<file path="config.mk">
export PLATFORM = ihp-sg13g2
export DESIGN_NAME = module_counter_mode
export DESIGN_NICKNAME = d
export VERILOG_FILES = /design/src/rtl/module_counter_pkg.sv /design/src/rtl/module_prescaler.sv /design/src/rtl/module_counter_mode.sv
export SDC_FILE = /design/constraint.sdc
export NUM_CORES = 1
export LEC_CHECK = 0
export BUFFER_PORTS_ARGS = -buffer_cell sg13g2_buf_2
export CAP_MARGIN = 20
export CORE_ASPECT_RATIO = 1.25
export CORE_UTILIZATION = 50
export DETAILED_ROUTE_END_ITERATION = 10
export PLACE_DENSITY = 0.7
export SLEW_MARGIN = 5
export SYNTH_ARGS = -nofsm -noshare
export SYNTH_HDL_FRONTEND = slang
export SYNTH_SLANG_ARGS = --single-unit
</file>
<file path="constraint.sdc">
create_clock -name clk -period 2.4 [get_ports clk]
set_clock_uncertainty 0.05 [all_clocks]
set_input_delay 0.72 -clock clk [delete_from_list [all_inputs] [get_ports clk]]
set_output_delay 0.72 -clock clk [all_outputs]
set_load 0.005 [all_outputs]
</file>
<file path="src/rtl/module_counter_pkg.sv">
// Shared types for the mode counter: counting modes and direction encodings.
package module_counter_pkg;

  typedef enum logic [1:0] {
    MODE_UP       = 2'b00,
    MODE_DOWN     = 2'b01,
    MODE_PINGPONG = 2'b10,
    MODE_ONESHOT  = 2'b11
  } mode_e;

  localparam logic DIR_UP   = 1'b0;
  localparam logic DIR_DOWN = 1'b1;

endpackage

</file>
<file path="src/rtl/module_prescaler.sv">
// Divides the clock into count steps: step_o is high on every PRESCALE-th enabled cycle.
module module_prescaler #(
  parameter int PRESCALE = 10
) (
  input  logic clk,
  input  logic rst,
  input  logic en_i,
  input  logic clr_i,
  output logic step_o
);

  localparam int PW = (PRESCALE > 1) ? $clog2(PRESCALE) : 1;
  localparam logic [PW-1:0] PRE_LAST = PW'(PRESCALE - 1);

  logic [PW-1:0] pre_q;

  // A clear (load or mode change) suppresses the step so the restart is clean.
  assign step_o = en_i && !clr_i && (pre_q == PRE_LAST);

  always_ff @(posedge clk or negedge rst) begin
    if (!rst) begin
      pre_q <= '0;
    end else if (clr_i) begin
      pre_q <= '0;
    end else if (en_i) begin
      pre_q <= (pre_q == PRE_LAST) ? '0 : pre_q + PW'(1);
    end
  end

endmodule

</file>
<file path="src/rtl/module_counter_mode.sv">
// Prescaled WIDTH-bit counter with up, down, ping-pong and one-shot modes,
// synchronous clamped load and single-cycle tick/terminal strobes.
module module_counter_mode
  import module_counter_pkg::*;
#(
  parameter int PRESCALE = 10,
  parameter int WIDTH    = 6
) (
  input  logic             clk,
  input  logic             rst,
  input  logic             en_i,
  input  logic [1:0]       mode_i,
  input  logic             load_i,
  input  logic [WIDTH-1:0] load_val_i,
  input  logic [WIDTH-1:0] max_i,
  output logic [WIDTH-1:0] count_o,
  output logic             tick_o,
  output logic             tc_o,
  output logic             done_o,
  output logic             dir_o
);

  mode_e            mode_q;
  mode_e            mode_in;
  logic             mode_chg;
  logic             step;
  logic [WIDTH-1:0] count_q;
  logic             dir_q;
  logic             done_q;
  logic             tick_q;
  logic             tc_q;
  logic [WIDTH-1:0] load_clamped;
  logic             new_dir;

  logic [WIDTH-1:0] step_cnt;
  logic             step_dir;
  logic             step_tc;
  logic             step_done;

  assign mode_in      = mode_e'(mode_i);
  assign mode_chg     = (mode_q != mode_in);
  assign load_clamped = (load_val_i > max_i) ? max_i : load_val_i;
  assign new_dir      = (mode_in == MODE_DOWN) ? DIR_DOWN : DIR_UP;

  module_prescaler #(
    .PRESCALE(PRESCALE)
  ) u_prescaler (
    .clk   (clk),
    .rst   (rst),
    .en_i  (en_i),
    .clr_i (load_i | mode_chg),
    .step_o(step)
  );

  // Next count/direction/done for a step in the currently registered mode.
  always_comb begin
    step_cnt  = count_q;
    step_dir  = dir_q;
    step_tc   = 1'b0;
    step_done = done_q;
    case (mode_q)
      MODE_UP: begin
        if (count_q >= max_i) begin
          step_cnt = '0;
          step_tc  = 1'b1;
        end else begin
          step_cnt = count_q + WIDTH'(1);
        end
      end
      MODE_DOWN: begin
        if (count_q == '0 || count_q > max_i) begin
          step_cnt = max_i;
          step_tc  = 1'b1;
        end else begin
          step_cnt = count_q - WIDTH'(1);
        end
      end
      MODE_PINGPONG: begin
        if (count_q > max_i) begin
          step_cnt = max_i;
          step_dir = DIR_DOWN;
          step_tc  = 1'b1;
        end else if (dir_q == DIR_UP) begin
          if (count_q == max_i) begin
            step_cnt = (max_i == '0) ? '0 : max_i - WIDTH'(1);
            step_dir = DIR_DOWN;
            step_tc  = 1'b1;
          end else begin
            step_cnt = count_q + WIDTH'(1);
          end
        end else begin
          if (count_q == '0) begin
            step_cnt = (max_i == '0) ? '0 : WIDTH'(1);
            step_dir = DIR_UP;
            step_tc  = 1'b1;
          end else begin
            step_cnt = count_q - WIDTH'(1);
          end
        end
      end
      MODE_ONESHOT: begin
        // A count already at or past the terminal finishes on the next step.
        if (!done_q) begin
          if (count_q >= max_i || (count_q + WIDTH'(1)) == max_i) begin
            step_cnt  = max_i;
            step_done = 1'b1;
            step_tc   = 1'b1;
          end else begin
            step_cnt = count_q + WIDTH'(1);
          end
        end
      end
    endcase
  end

  // Load beats mode change beats step; the mode register also follows a load.
  always_ff @(posedge clk or negedge rst) begin
    if (!rst) begin
      mode_q  <= MODE_UP;
      count_q <= '0;
      dir_q   <= DIR_UP;
      done_q  <= 1'b0;
      tick_q  <= 1'b0;
      tc_q    <= 1'b0;
    end else begin
      tick_q <= 1'b0;
      tc_q   <= 1'b0;
      if (load_i) begin
        count_q <= load_clamped;
        mode_q  <= mode_in;
        done_q  <= 1'b0;
        dir_q   <= new_dir;
      end else if (mode_chg) begin
        mode_q <= mode_in;
        done_q <= 1'b0;
        dir_q  <= new_dir;
      end else if (step) begin
        count_q <= step_cnt;
        dir_q   <= step_dir;
        done_q  <= step_done;
        tick_q  <= 1'b1;
        tc_q    <= step_tc;
      end
    end
  end

  assign count_o = count_q;
  assign tick_o  = tick_q;
  assign tc_o    = tc_q;
  assign done_o  = done_q;
  assign dir_o   = dir_q;

endmodule
</file>
==> results of run 1 <==
[cells in the mapped netlist, drive strengths merged]
| cell | instances | area share |
|---|---|---|
| nor2 | 26 | 0.052 |
| a21oi | 23 | 0.058 |
| nand2 | 23 | 0.046 |
| inv | 22 | 0.033 |
| buf | 21 | 0.11 |
| o21ai | 20 | 0.049 |
| nor3 | 17 | 0.042 |
| dfrbpq | 16 | 0.21 |
| a221oi | 14 | 0.055 |
| nand2b | 14 | 0.034 |
| nor2b | 12 | 0.030 |
| nand3 | 11 | 0.027 |
| xor2 | 11 | 0.043 |
| nor4 | 10 | 0.032 |
| xnor2 | 10 | 0.039 |
| a21o | 7 | 0.024 |
| mux2 | 6 | 0.030 |
| a22oi | 5 | 0.015 |
| or3 | 5 | 0.017 |
| and2 | 4 | 0.0098 |
| nand4 | 4 | 0.012 |
| and3 | 2 | 0.0069 |
| nand3b | 2 | 0.0069 |
| or2 | 2 | 0.0054 |
| or4 | 2 | 0.0079 |
| and4 | 1 | 0.0039 |
[area by class of cell]
cell class / count / area, um^2 / area share
multi-input cells: 231 / 2386 / 0.6328
flip-flops and latches: 16 / 783.8 / 0.2079
repair buffers: 49 / 406.4 / 0.1078
inverters: 22 / 121.6 / 0.03224
clock buffers: 5 / 72.58 / 0.01925
[critical path: cells and delay by family]
family / cells / cell delay [ns]
compound gates: 4 / 0.52
simple gates: 3 / 0.67
buf+inv: 2 / 0.21
[per-layer routing]
| metal | up-vias | GRT usage | wire [um] |
|---|---|---|---|
| Metal1 | 1097 | - | - |
| Metal2 | 965 | 0.2100 | 4124 |
| Metal3 | 83 | 0.1023 | 3032 |
| Metal4 | 0 | 0 | 593 |
| Metal5 | - | 0 | 0 |
[metrics by stage]
| step | total power, uW | util |
|---|---|---|
| floorplan | 625.7 | - |
| global placement | 659.8 | 0.5127 |
| detailed placement | 662.3 | 0.5127 |
| CTS | 801.3 | 0.5228 |
| global route | 848.1 | 0.5228 |
| finish | 801.6 | 0.5228 |
[state kept, by name, indices dropped and copies added, names as in the netlist]
name / cells
u_prescaler.pre_q: 4
tc_o: 1
done_o: 1
tick_o: 1
dir_o: 1
count_o: 6
mode_q: 2
[final timing paths]
path                       slack [ns]                             start  depth (start not counted)                          endpoint
min reg2reg                      0.27  u_prescaler.pre_q[3]$_DFFE_PN0P_                          2  u_prescaler.pre_q[3]$_DFFE_PN0P_
max in group asynchronous        1.15                               rst                          3  u_prescaler.pre_q[3]$_DFFE_PN0P_
max                              0.28                          max_i[1]                          9            count_o[3]$_DFFE_PN0P_
min in group asynchronous        0.70                               rst                          1            count_o[4]$_DFFE_PN0P_
max reg2reg                      0.47            count_o[1]$_DFFE_PN0P_                          8            count_o[3]$_DFFE_PN0P_
min                              0.27  u_prescaler.pre_q[3]$_DFFE_PN0P_                          2  u_prescaler.pre_q[3]$_DFFE_PN0P_
[kinds of logic (layout without fill, tap and decap cells)]
kind of cell              count (synthesis)  after routing  share of synthesized area
AOI/OAI and AO/OA                        69             69                     0.2010
muxes                                     6              6                    0.02950
xor gates and xnor gates                 21             21                    0.08260
DFF                                      16             16                     0.2124
and+or+nand+nor                         135            135                     0.3334
buffers and inverters                    43             76                     0.1411
[power by group through the flow]
| stage | sequential, uW | combinational (uW) | clock, uW |
|---|---|---|---|
| global placement | 395 | 265 | 0 |
| global route | 394 | 299 | 155 |
| detailed placement | 396 | 267 | 0 |
| CTS | 392 | 268 | 141 |
| floorplan | 389 | 236 | 0 |
| finish | 392 | 271 | 139 |
==> reports/results.txt, run 1 <==
The category of the critical setup timing path was input port to flop. After global routing the overflow that remains totals 0. The starting density of the core was 0.5117; the post-placement worst setup slack was 0.1139 ns. During tapcell insertion the tool placed 0 well taps. The normalized max-slew margin was 0.8638; the CTS H-tree depth was 2. The total placed cells including tap cells was 318; the hold-fix buffer count after cts was 0. The sequential element share of the synthesized area was 0.2124; the number of nets at the end of the flow was 343. The logs give 2021 for the via count of the first global-routing pass and 0.489 for the sequential power share. The synthesis warning total was 1; the proportion of total power due to net switching was 0.2986. The insertion delay of the later-clocked pin in the worst-skew pair was 0.19 ns; the area of the mapped netlist was 0.003690 mm^2. The count of antenna-violating nets left after detailed routing was 0. For the max-fanout violation count, the log shows 0. At the pin with the least slew margin, the transition time is 0.3414 ns.

Once the clock tree was built, the resizer swapped 0 gates to a different size. The required time of the critical path is 2.40 ns. Cell count after synthesis: 290. TritonCTS built the clock tree. The TritonCTS buffer count came out at 5. The period utilization works out to 0.8829. The leakage component of the power came out at 0.2235 uW. Detailed placement finished with a half-perimeter wire length of 6385 um. The first routing iteration left 108 violations. The number of failing hold endpoints at the final stage was 0. The library cell used most frequently in the layout, excluding fill and tap cells, is sg13g2_buf_2.

For the final non-filler cell total, the log shows 323. The tools report the type of element capturing the critical path as a flop. The startpoint kind of the worst setup timing path is an input port. The top fanout value on the critical path was 8.

Average wire per cell in the routed design: 23.99 um. The signal on the critical path passes through buf_2 -> buf_1 -> or4_1 -> nor3_1 -> nor4_1 -> a21o_1 -> a21o_1 -> a221oi_1 -> a221oi_1. The die width is 111.8 um.

The tools report the buffer depth of the longest clock path as 2. Derived from the worst setup path, the maximum achievable clock frequency is 471.9 MHz. The number of antenna diodes was 0. The run gives 0 as the initial antenna violation count. For this run, design rule violations remaining after detail routing come to 0.

The tools report the worst hold slack as 0.2667 ns. Number of distinct library cells after synthesis: 36. VDD sags by at most 1.403 mV. Entering global routing, the biggest net connects 9 pins.

The routed wire length is 7750 um. Adding up every negative setup slack in the final design gives 0 ns. For this design, the slowest cell found on the critical path is sg13g2_or4_1.

At the worst endpoint, the arrival time is 2.12 ns. The class of the most critical hold timing path is flop to flop. The first global-routing pass estimated 12380 um of wire. The floorplan has 25 rows. The cell sitting at the root of the clock tree is a sg13g2_buf_4.

The layout overhead on the synthesized area came out at 2.163%. Leaving out fill and tap cells, the most frequent cells in the layout are sg13g2_buf_2 (28), sg13g2_nor2_1 (25), sg13g2_nand2_1 (22), sg13g2_a21oi_1 (22). Max-cap violations in this run came to 0. The area of the die is 0.01466 mm^2, and the number of sinks handled by clock tree synthesis is 16.

The core region is 0.007212 mm^2. The global-route usage over all layers is 0.07496, and the vertical die dimension is 131.1 um. The total power divided by cell area is 212.6 mW/mm^2. The fraction of layout cells with a size suffix above 1 is 0.1207. The final-report max-slew violation count was 0; the design internal power was 562.0 uW. The share of total power in combinational logic was 0.338; the post-synthesis register bit count was 16. The flow ran to the end, and the final reports show no timing, DRC or antenna violations. The largest incremental delay on the critical path came out at 0.28 ns. The share of power burned in the clock network is 0.173, and the clock transition at the registers of the reported paths is 0.04 ns. The number of setup buffers added after CTS is 0. The placed instances occupy a cell area of 0.003698 mm^2. Buffers placed on the I/O ports in this run total 27.

The routed layout has 2145 vias. After filler insertion, the fill cell instance count of the layout stands at 462. Routability-driven placement finished with a final weighted congestion of 0.4743.

The run gives 28 as the I/O pin count. The per-cell via count in the routed design was 6.641. The number of nets handed over by synthesis was 308. The clock period could shrink to 2.119 ns. Setup violations remaining at the end of the flow were counted as 0. The first TritonRoute pass finished after 4 iterations. The average instance in the mapped netlist occupies 12.73 um^2.

Setup repair after global routing left no endpoint under its margin. The tools report the net switching component of the power as 239.4 uW. The finished cells cover 0.003770 mm^2. Setup slack on the critical path of the routed design comes to 0.2811 ns.
Note: power is estimated with default switching activity, not from simulation.
==> inputs of run 2 (changes only) <==
Settings changed: CORE_MARGIN from default to 20.
==> reports/results.txt, run 2 (same netlist as run 1, synthesis figures left out) <==
The flow ran to the end, and the final reports show no timing, DRC or antenna violations. The library cells used most frequently in the layout, excluding fill and tap cells, are sg13g2_buf_2 (28), sg13g2_nor2_1 (25), sg13g2_buf_1 (25), sg13g2_nand2_1 (22), sg13g2_a21oi_1 (22). The number of antenna diodes came out at 0 (unchanged). The run gives 24 (-4.0%) as the number of rows created at floorplan. The library cell used most frequently in the layout, excluding fill and tap cells, is sg13g2_buf_2. Clock transition at the registers of the reported paths: 0.03 ns (about the same).

End-of-flow core utilization: 0.5487 (+0.02597). For the max-fanout violation count, the log shows 0 (unchanged). The area of the die came out at 0.01590 mm^2 (+8.5%). The arrival time of the worst setup path is 2.12 ns (about the same). For the number of DRC markers in iteration 0, the log shows 121 (+12%). For the via count of the first global-routing pass, the log shows 2007 (-0.69%). The highest achievable clock rate was 471.1 MHz (-0.18%); the per-cell via count in the routed design was 6.615 (-0.39%). The normalized max-slew margin is 0.8660 (+0.002205).

The weighted congestion at the end of routability-driven global placement came out at 0.4739 (about the same). For the buffer count from post-CTS setup fixing, the log shows 0 (unchanged). The die width came out at 116.8 um (+4.5%). The remaining design rule violation count is 0 (unchanged), and the leftover overflow at the end of global routing is 0 (unchanged). The starting density of the core is 0.5330 (+0.02132), and the number of nets at the end of the flow is 347 (+1.2%). The worst setup path is launched from an input port. The proportion of total power due to net switching was 0.2977 (-0.0009719); the flip-flop count of the largest register after layout was 6 (unchanged). For the sequential power share, the log shows 0.490 (about the same).

The total via count in the routed design was 2163 (+0.84%). The run gives 2 (unchanged) as the buffer depth of the longest clock path. Class of the most critical hold timing path: flop to flop. The run gives 8014 um (+3.4%) as the routed wire length. The tools report the type of element capturing the critical path as a flop. The worst voltage drop across the vdd grid is 1.071 mV (-24%), and the top fanout value on the critical path is 7 (-1). Number of failing hold endpoints at the final stage: 0 (unchanged).

Period utilization: 0.8845 (+0.001601). The critical path is of the input port to flop type. The CTS H-tree depth was 2 (unchanged); the layout overhead on the synthesized area was 2.950%. The run gives 0 (unchanged) as the initial antenna violation count. The run gives 5 (unchanged) as the TritonCTS buffer count. Setup repair after global routing left no endpoint under its margin. The tools report the setup TNS after final layout as 0 ns (unchanged).

The net switching component of the power is 239.4 uW (about the same), and the design internal power is 564.7 uW (+0.48%). The slew of the pin with the lowest slew margin is 0.3359 ns (-0.005529 ns). The run gives 0 (unchanged) as the number of maximum-capacitance violations. The final-report max-slew violation count is 0 (unchanged), and the time the final worst path needs with I/O delays and setup is 2.123 ns (+0.003843 ns).

The required time of the critical path is 2.40 ns (about the same). The run gives 6613 um (+3.6%) as the half-perimeter wire length after detailed placement. For the share of power burned in the clock network, the log shows 0.170 (-0.003). For the I/O pin count, the log shows 28 (unchanged). The number of detailed-routing iterations run before antenna repair came out at 4 (unchanged).

The fraction of layout cells with a size suffix above 1 came out at 0.1193 (-0.001477). The count of antenna-violating nets left after detailed routing came out at 0 (unchanged). Total power divided by cell area: 211.7 mW/mm^2 (-0.43%). Clock tree root driver cell: sg13g2_buf_4. The tools report the leakage component of the power as 0.2018 uW (-9.7%). The vertical die dimension was 136.1 um (+3.8%).

The hold-fix buffer count after cts came out at 0 (unchanged). The final-report setup violation count was 0 (unchanged). The number of well taps was 0 (unchanged); the global-route usage over all layers was 0.07021 (-0.004753). The number of sinks handled by clock tree synthesis is 16 (unchanged), and the average wire per cell in the routed design is 24.51 um (+2.1%). The run gives 0.340 (+0.002) as the share of total power in combinational logic.

For the pin count of the biggest net entering global routing, the log shows 9 (unchanged). TritonCTS built the clock tree. The run gives 0.18 ns (about the same) as the insertion delay of the later-clocked pin in the worst-skew pair. For the placeable core area, the log shows 0.006924 mm^2 (-4.0%). The quantity of gates resized following cts was 0 (unchanged). The count of buffers inserted at the top-level ports came out at 27 (unchanged). The wire length of the first global-routing pass is 12550 um (+1.4%).
## run 2: cell count changes in the layout (fill, tap and decap cells not counted), sizes merged
| cell | previous run | this run |
|---|---|---|
| buf | 54 | 58 |
## run 2: metal layers
metal   routed length [um]  GRT usage
Metal3                3066    0.09340
Metal4                 518   0.002783
Metal2                4402     0.2016
Metal5                  27          0
## run 2: worst max-delay path, stage by stage
cell,delay (ns)
sg13g2_buf_2,0.09
sg13g2_buf_1,0.13
sg13g2_or4_1,0.29
sg13g2_nor3_1,0.26
sg13g2_nor4_1,0.10
sg13g2_a21o_1,0.13
sg13g2_a21o_1,0.12
sg13g2_a221oi_1,0.16
sg13g2_a221oi_1,0.11
## run 2: worst paths after layout
path	cells after the start	slack, ns	to	start
max in group asynchronous	3	1.16	count_o[4]$_DFFE_PN0P_	rst
hold reg to reg	2	0.27	u_prescaler.pre_q[3]$_DFFE_PN0P_	u_prescaler.pre_q[3]$_DFFE_PN0P_
setup / recovery	9	0.28	count_o[3]$_DFFE_PN0P_	max_i[2]
hold / removal	2	0.27	u_prescaler.pre_q[3]$_DFFE_PN0P_	u_prescaler.pre_q[3]$_DFFE_PN0P_
min in group asynchronous	1	0.70	count_o[2]$_DFFE_PN0P_	rst
setup reg to reg	8	0.46	count_o[3]$_DFFE_PN0P_	count_o[1]$_DFFE_PN0P_
## run 2: stage by stage
stage	total power [uW]	setup slack, ns	hold slack, ns	std cells	area [um^2]
final	804.2	0.2773	0.2743	327	3799
after global routing	847.7	0.1808	0.3113	327	3799
after CTS	803.8	0.2735	0.2815	327	3799
after detailed placement	667.6	0.08858	0.2732	322	3727
after global placement	665.8	0.1059	0.2587	322	3727
after floorplan	625.7	0.4150	0.2377	290	3690
## run 2: area by class of cell
class | count | area, um^2
fill | 449 | 3124
multi-input combinational | 231 | 2386
sequential | 16 | 783.8
timing repair buffer | 53 | 435.5
inverter | 22 | 121.6
clock buffer | 5 | 72.58
## run 2: power groups by stage
stage          Clock (uW)  Sequential (uW)  Combinational, uW
6_report              137              394                273
5_1_grt               151              396                301
2_1_floorplan           0              389                236
3_3_place_gp            0              397                269
3_5_place_dp            0              397                270
4_1_cts               138              394                272
==> inputs of run 3 (changes only) <==
Settings changed: MAX_ROUTING_LAYER from default to Metal4.
==> reports/results.txt, run 3 (same netlist as run 1, synthesis figures left out) <==
The clock tree root driver cell was sg13g2_buf_4. The fraction of layout cells with a size suffix above 1 works out to 0.1193 (unchanged). The highest achievable clock rate is 469.6 MHz (-0.31%). The number of well taps was 0 (unchanged). The worst setup path is launched from an input port.

The run gives 0 (unchanged) as the hold-fix buffer count after cts. The leakage component of the power is 0.2018 uW (unchanged), and the max-fanout violation count is 0 (unchanged). The tools report the arrival time of the worst setup path as 2.13 ns (about the same).

In this run the worst hold path is classified as flop to flop. The run gives 2 (unchanged) as the buffer depth of the longest clock path. The logs give 0 (unchanged) for the leftover overflow at the end of global routing and 0 (unchanged) for the quantity of gates resized following cts.

The logs give 103 (-15%) for the number of DRC markers in iteration 0 and 7999 um (-0.19%) for the routed wire length. The remaining design rule violation count is 0 (unchanged), and the Metal3 wire length is 3121 um (+1.8%). TritonCTS built the clock tree.

For the insertion delay of the later-clocked pin in the worst-skew pair, the log shows 0.19 ns (about the same). The time the final worst path needs with I/O delays and setup works out to 2.129 ns (+0.006667 ns). The TritonCTS buffer count came out at 5 (unchanged). Total via count in the routed design: 2161 (-0.092%). The internal reg-to-reg setup slack came out at 0.48 ns (+0.02 ns). The logs give 0.01590 mm^2 (unchanged) for the area of the die and 2 (unchanged) for the CTS H-tree depth. Signal routing reaches up to Metal4. The weighted congestion at the end of routability-driven global placement was 0.5815 (+23%); the vertical die dimension was 136.1 um (unchanged).

Number of stages on the worst hold path: 2 (unchanged). The run gives 0.5330 (unchanged) as the starting density of the core. The tools report the number of sinks handled by clock tree synthesis as 16 (unchanged).

The tools report the count of antenna-violating nets left after detailed routing as 0 (unchanged). The startpoint identified for the worst register-to-register timing path is count_o[1]$_DFFE_PN0P_. The startpoint identified for the worst hold timing path is u_prescaler.pre_q[3]$_DFFE_PN0P_.

The half-perimeter wire length after detailed placement was 6613 um (unchanged); the die width was 116.8 um (unchanged). The logs give 2.40 ns (about the same) for the required time of the critical path and 0 (unchanged) for the number of failing hold endpoints at the final stage. The number of maximum-capacitance violations came out at 0 (unchanged). The slew of the pin with the lowest slew margin was 0.3397 ns (+0.003769 ns); the count of buffers inserted at the top-level ports was 27 (unchanged).

By startpoint and endpoint, the worst setup path is classified as input port to flop. Layout overhead on the synthesized area: 2.950% (unchanged). The top fanout value on the critical path is 7 (unchanged), and the count of filler cells inserted in the layout is 449 (unchanged).

Multi-input gate area in the final layout: 0.002386 mm^2 (unchanged). The normalized max-slew margin is 0.8645 (-0.001503), and the final-report max-slew violation count is 0 (unchanged). For the placeable core area, the log shows 0.006924 mm^2 (unchanged). Per-cell via count in the routed design: 6.609 (about the same). The tools report the type of element capturing the critical path as a flop.

The wire length of the first global-routing pass came out at 12510 um (-0.29%). The logs give 783.8 um^2 (unchanged) for the storage element area and 1.086 mV (+1.4%) for the worst voltage drop across the vdd grid. The logs give 0 (unchanged) for the buffer count from post-CTS setup fixing and 0 (unchanged) for the initial antenna violation count. The Metal2 wire length came out at 4400 um (about the same). The flip-flop count of the largest register after layout is 6 (unchanged), and the period utilization is 0.8872 (+0.002778).

The via count of the first global-routing pass was 2031 (+1.2%). For the number of nets at the end of the flow, the log shows 347 (unchanged). For the pin count of the biggest net entering global routing, the log shows 9 (unchanged). Destination of the worst register-to-register timing path: count_o[3]$_DFFE_PN0P_. The run gives 4 (unchanged) as the number of detailed-routing iterations run before antenna repair.

The total length of routed Metal4 wires was 477 um (-7.9%); the number of rows created at floorplan was 24 (unchanged). The clock transition at the registers of the reported paths was 0.03 ns (about the same); the final-report setup violation count was 0 (unchanged). The run finished with clean final reports. The total power divided by cell area is 211.7 mW/mm^2 (about the same). The cell depth of the worst flop-to-flop path was 8 (unchanged).

The worst hold path terminates at u_prescaler.pre_q[3]$_DFFE_PN0P_. In the layout the commonest cells are sg13g2_buf_2 (28), sg13g2_nor2_1 (25), sg13g2_buf_1 (25), sg13g2_nand2_1 (22), sg13g2_a21oi_1 (22). For the I/O pin count, the log shows 28 (unchanged). Commonest non-fill, non-tap cell in the layout: sg13g2_buf_2. Global-route usage over all layers: 0.09831 (+0.02810). The instance area after placement is 0.003727 mm^2 (unchanged). Total non-filler cell area in the finished layout: 0.003799 mm^2 (unchanged). The logs give 0 (unchanged) for the number of antenna diodes and 0.2746 ns (+0.0003000 ns) for the worst hold slack. Average wire per cell in the routed design: 24.46 um (-0.19%).

Setup repair after global routing left no endpoint under its margin. The tools report the setup TNS after final layout as 0 ns (unchanged).
==> run 3: cell counts in the layout (fill, tap and decap cells not counted) <==
No cell type changed its count.
==> run 3: final cells by class <==
type                    instances  area share
clock buffers                   5     0.01910
inverters                      22     0.03200
multi-input cells             231      0.6280
flip-flops and latches         16      0.2063
repair buffers                 53      0.1146
==> run 3: worst max-delay path by stage <==
stage	startpoint	end	slack, ns	cells after the start
3_3_place_gp	max_i[2]	count_o[3]$_DFFE_PN0P_	0.11	9
2_1_floorplan	max_i[5]	count_o[5]$_DFFE_PN0P_	0.41	9
3_5_place_dp	max_i[2]	count_o[3]$_DFFE_PN0P_	0.09	9
4_1_cts	max_i[2]	count_o[3]$_DFFE_PN0P_	0.27	9
6_report	max_i[2]	count_o[3]$_DFFE_PN0P_	0.27	9
5_1_grt	max_i[2]	count_o[3]$_DFFE_PN0P_	0.18	9
==> run 3: metrics by stage <==
stage          std cells    util  power [uW]  setup slack, ns
4_1_cts              327  0.5487       803.8           0.2735
6_report             327  0.5487       804.4           0.2706
5_1_grt              327  0.5487       847.5           0.1808
3_3_place_gp         322  0.5383       665.8           0.1059
2_1_floorplan        290       -       625.7           0.4150
3_5_place_dp         322  0.5383       667.6          0.08858
==> run 3: metal layers <==
metal | track usage | vias to the layer above
Metal5 | - | -
Metal4 | 0.002783 | 0
Metal3 | 0.09340 | 77
Metal2 | 0.2007 | 980
Metal1 | - | 1104
==> run 3: power by group <==
group	internal, uW	switching, uW	total (uW)
registers	375	18.6	394
logic	113	160	273
clock network	76.2	61.4	138
total	565	240	804
==> run 3: critical path, cell delays in order <==
cell	delay [ns]
sg13g2_buf_2	0.09
sg13g2_buf_1	0.13
sg13g2_or4_1	0.29
sg13g2_nor3_1	0.27
sg13g2_nor4_1	0.11
sg13g2_a21o_1	0.13
sg13g2_a21o_1	0.12
sg13g2_a221oi_1	0.16
sg13g2_a221oi_1	0.11
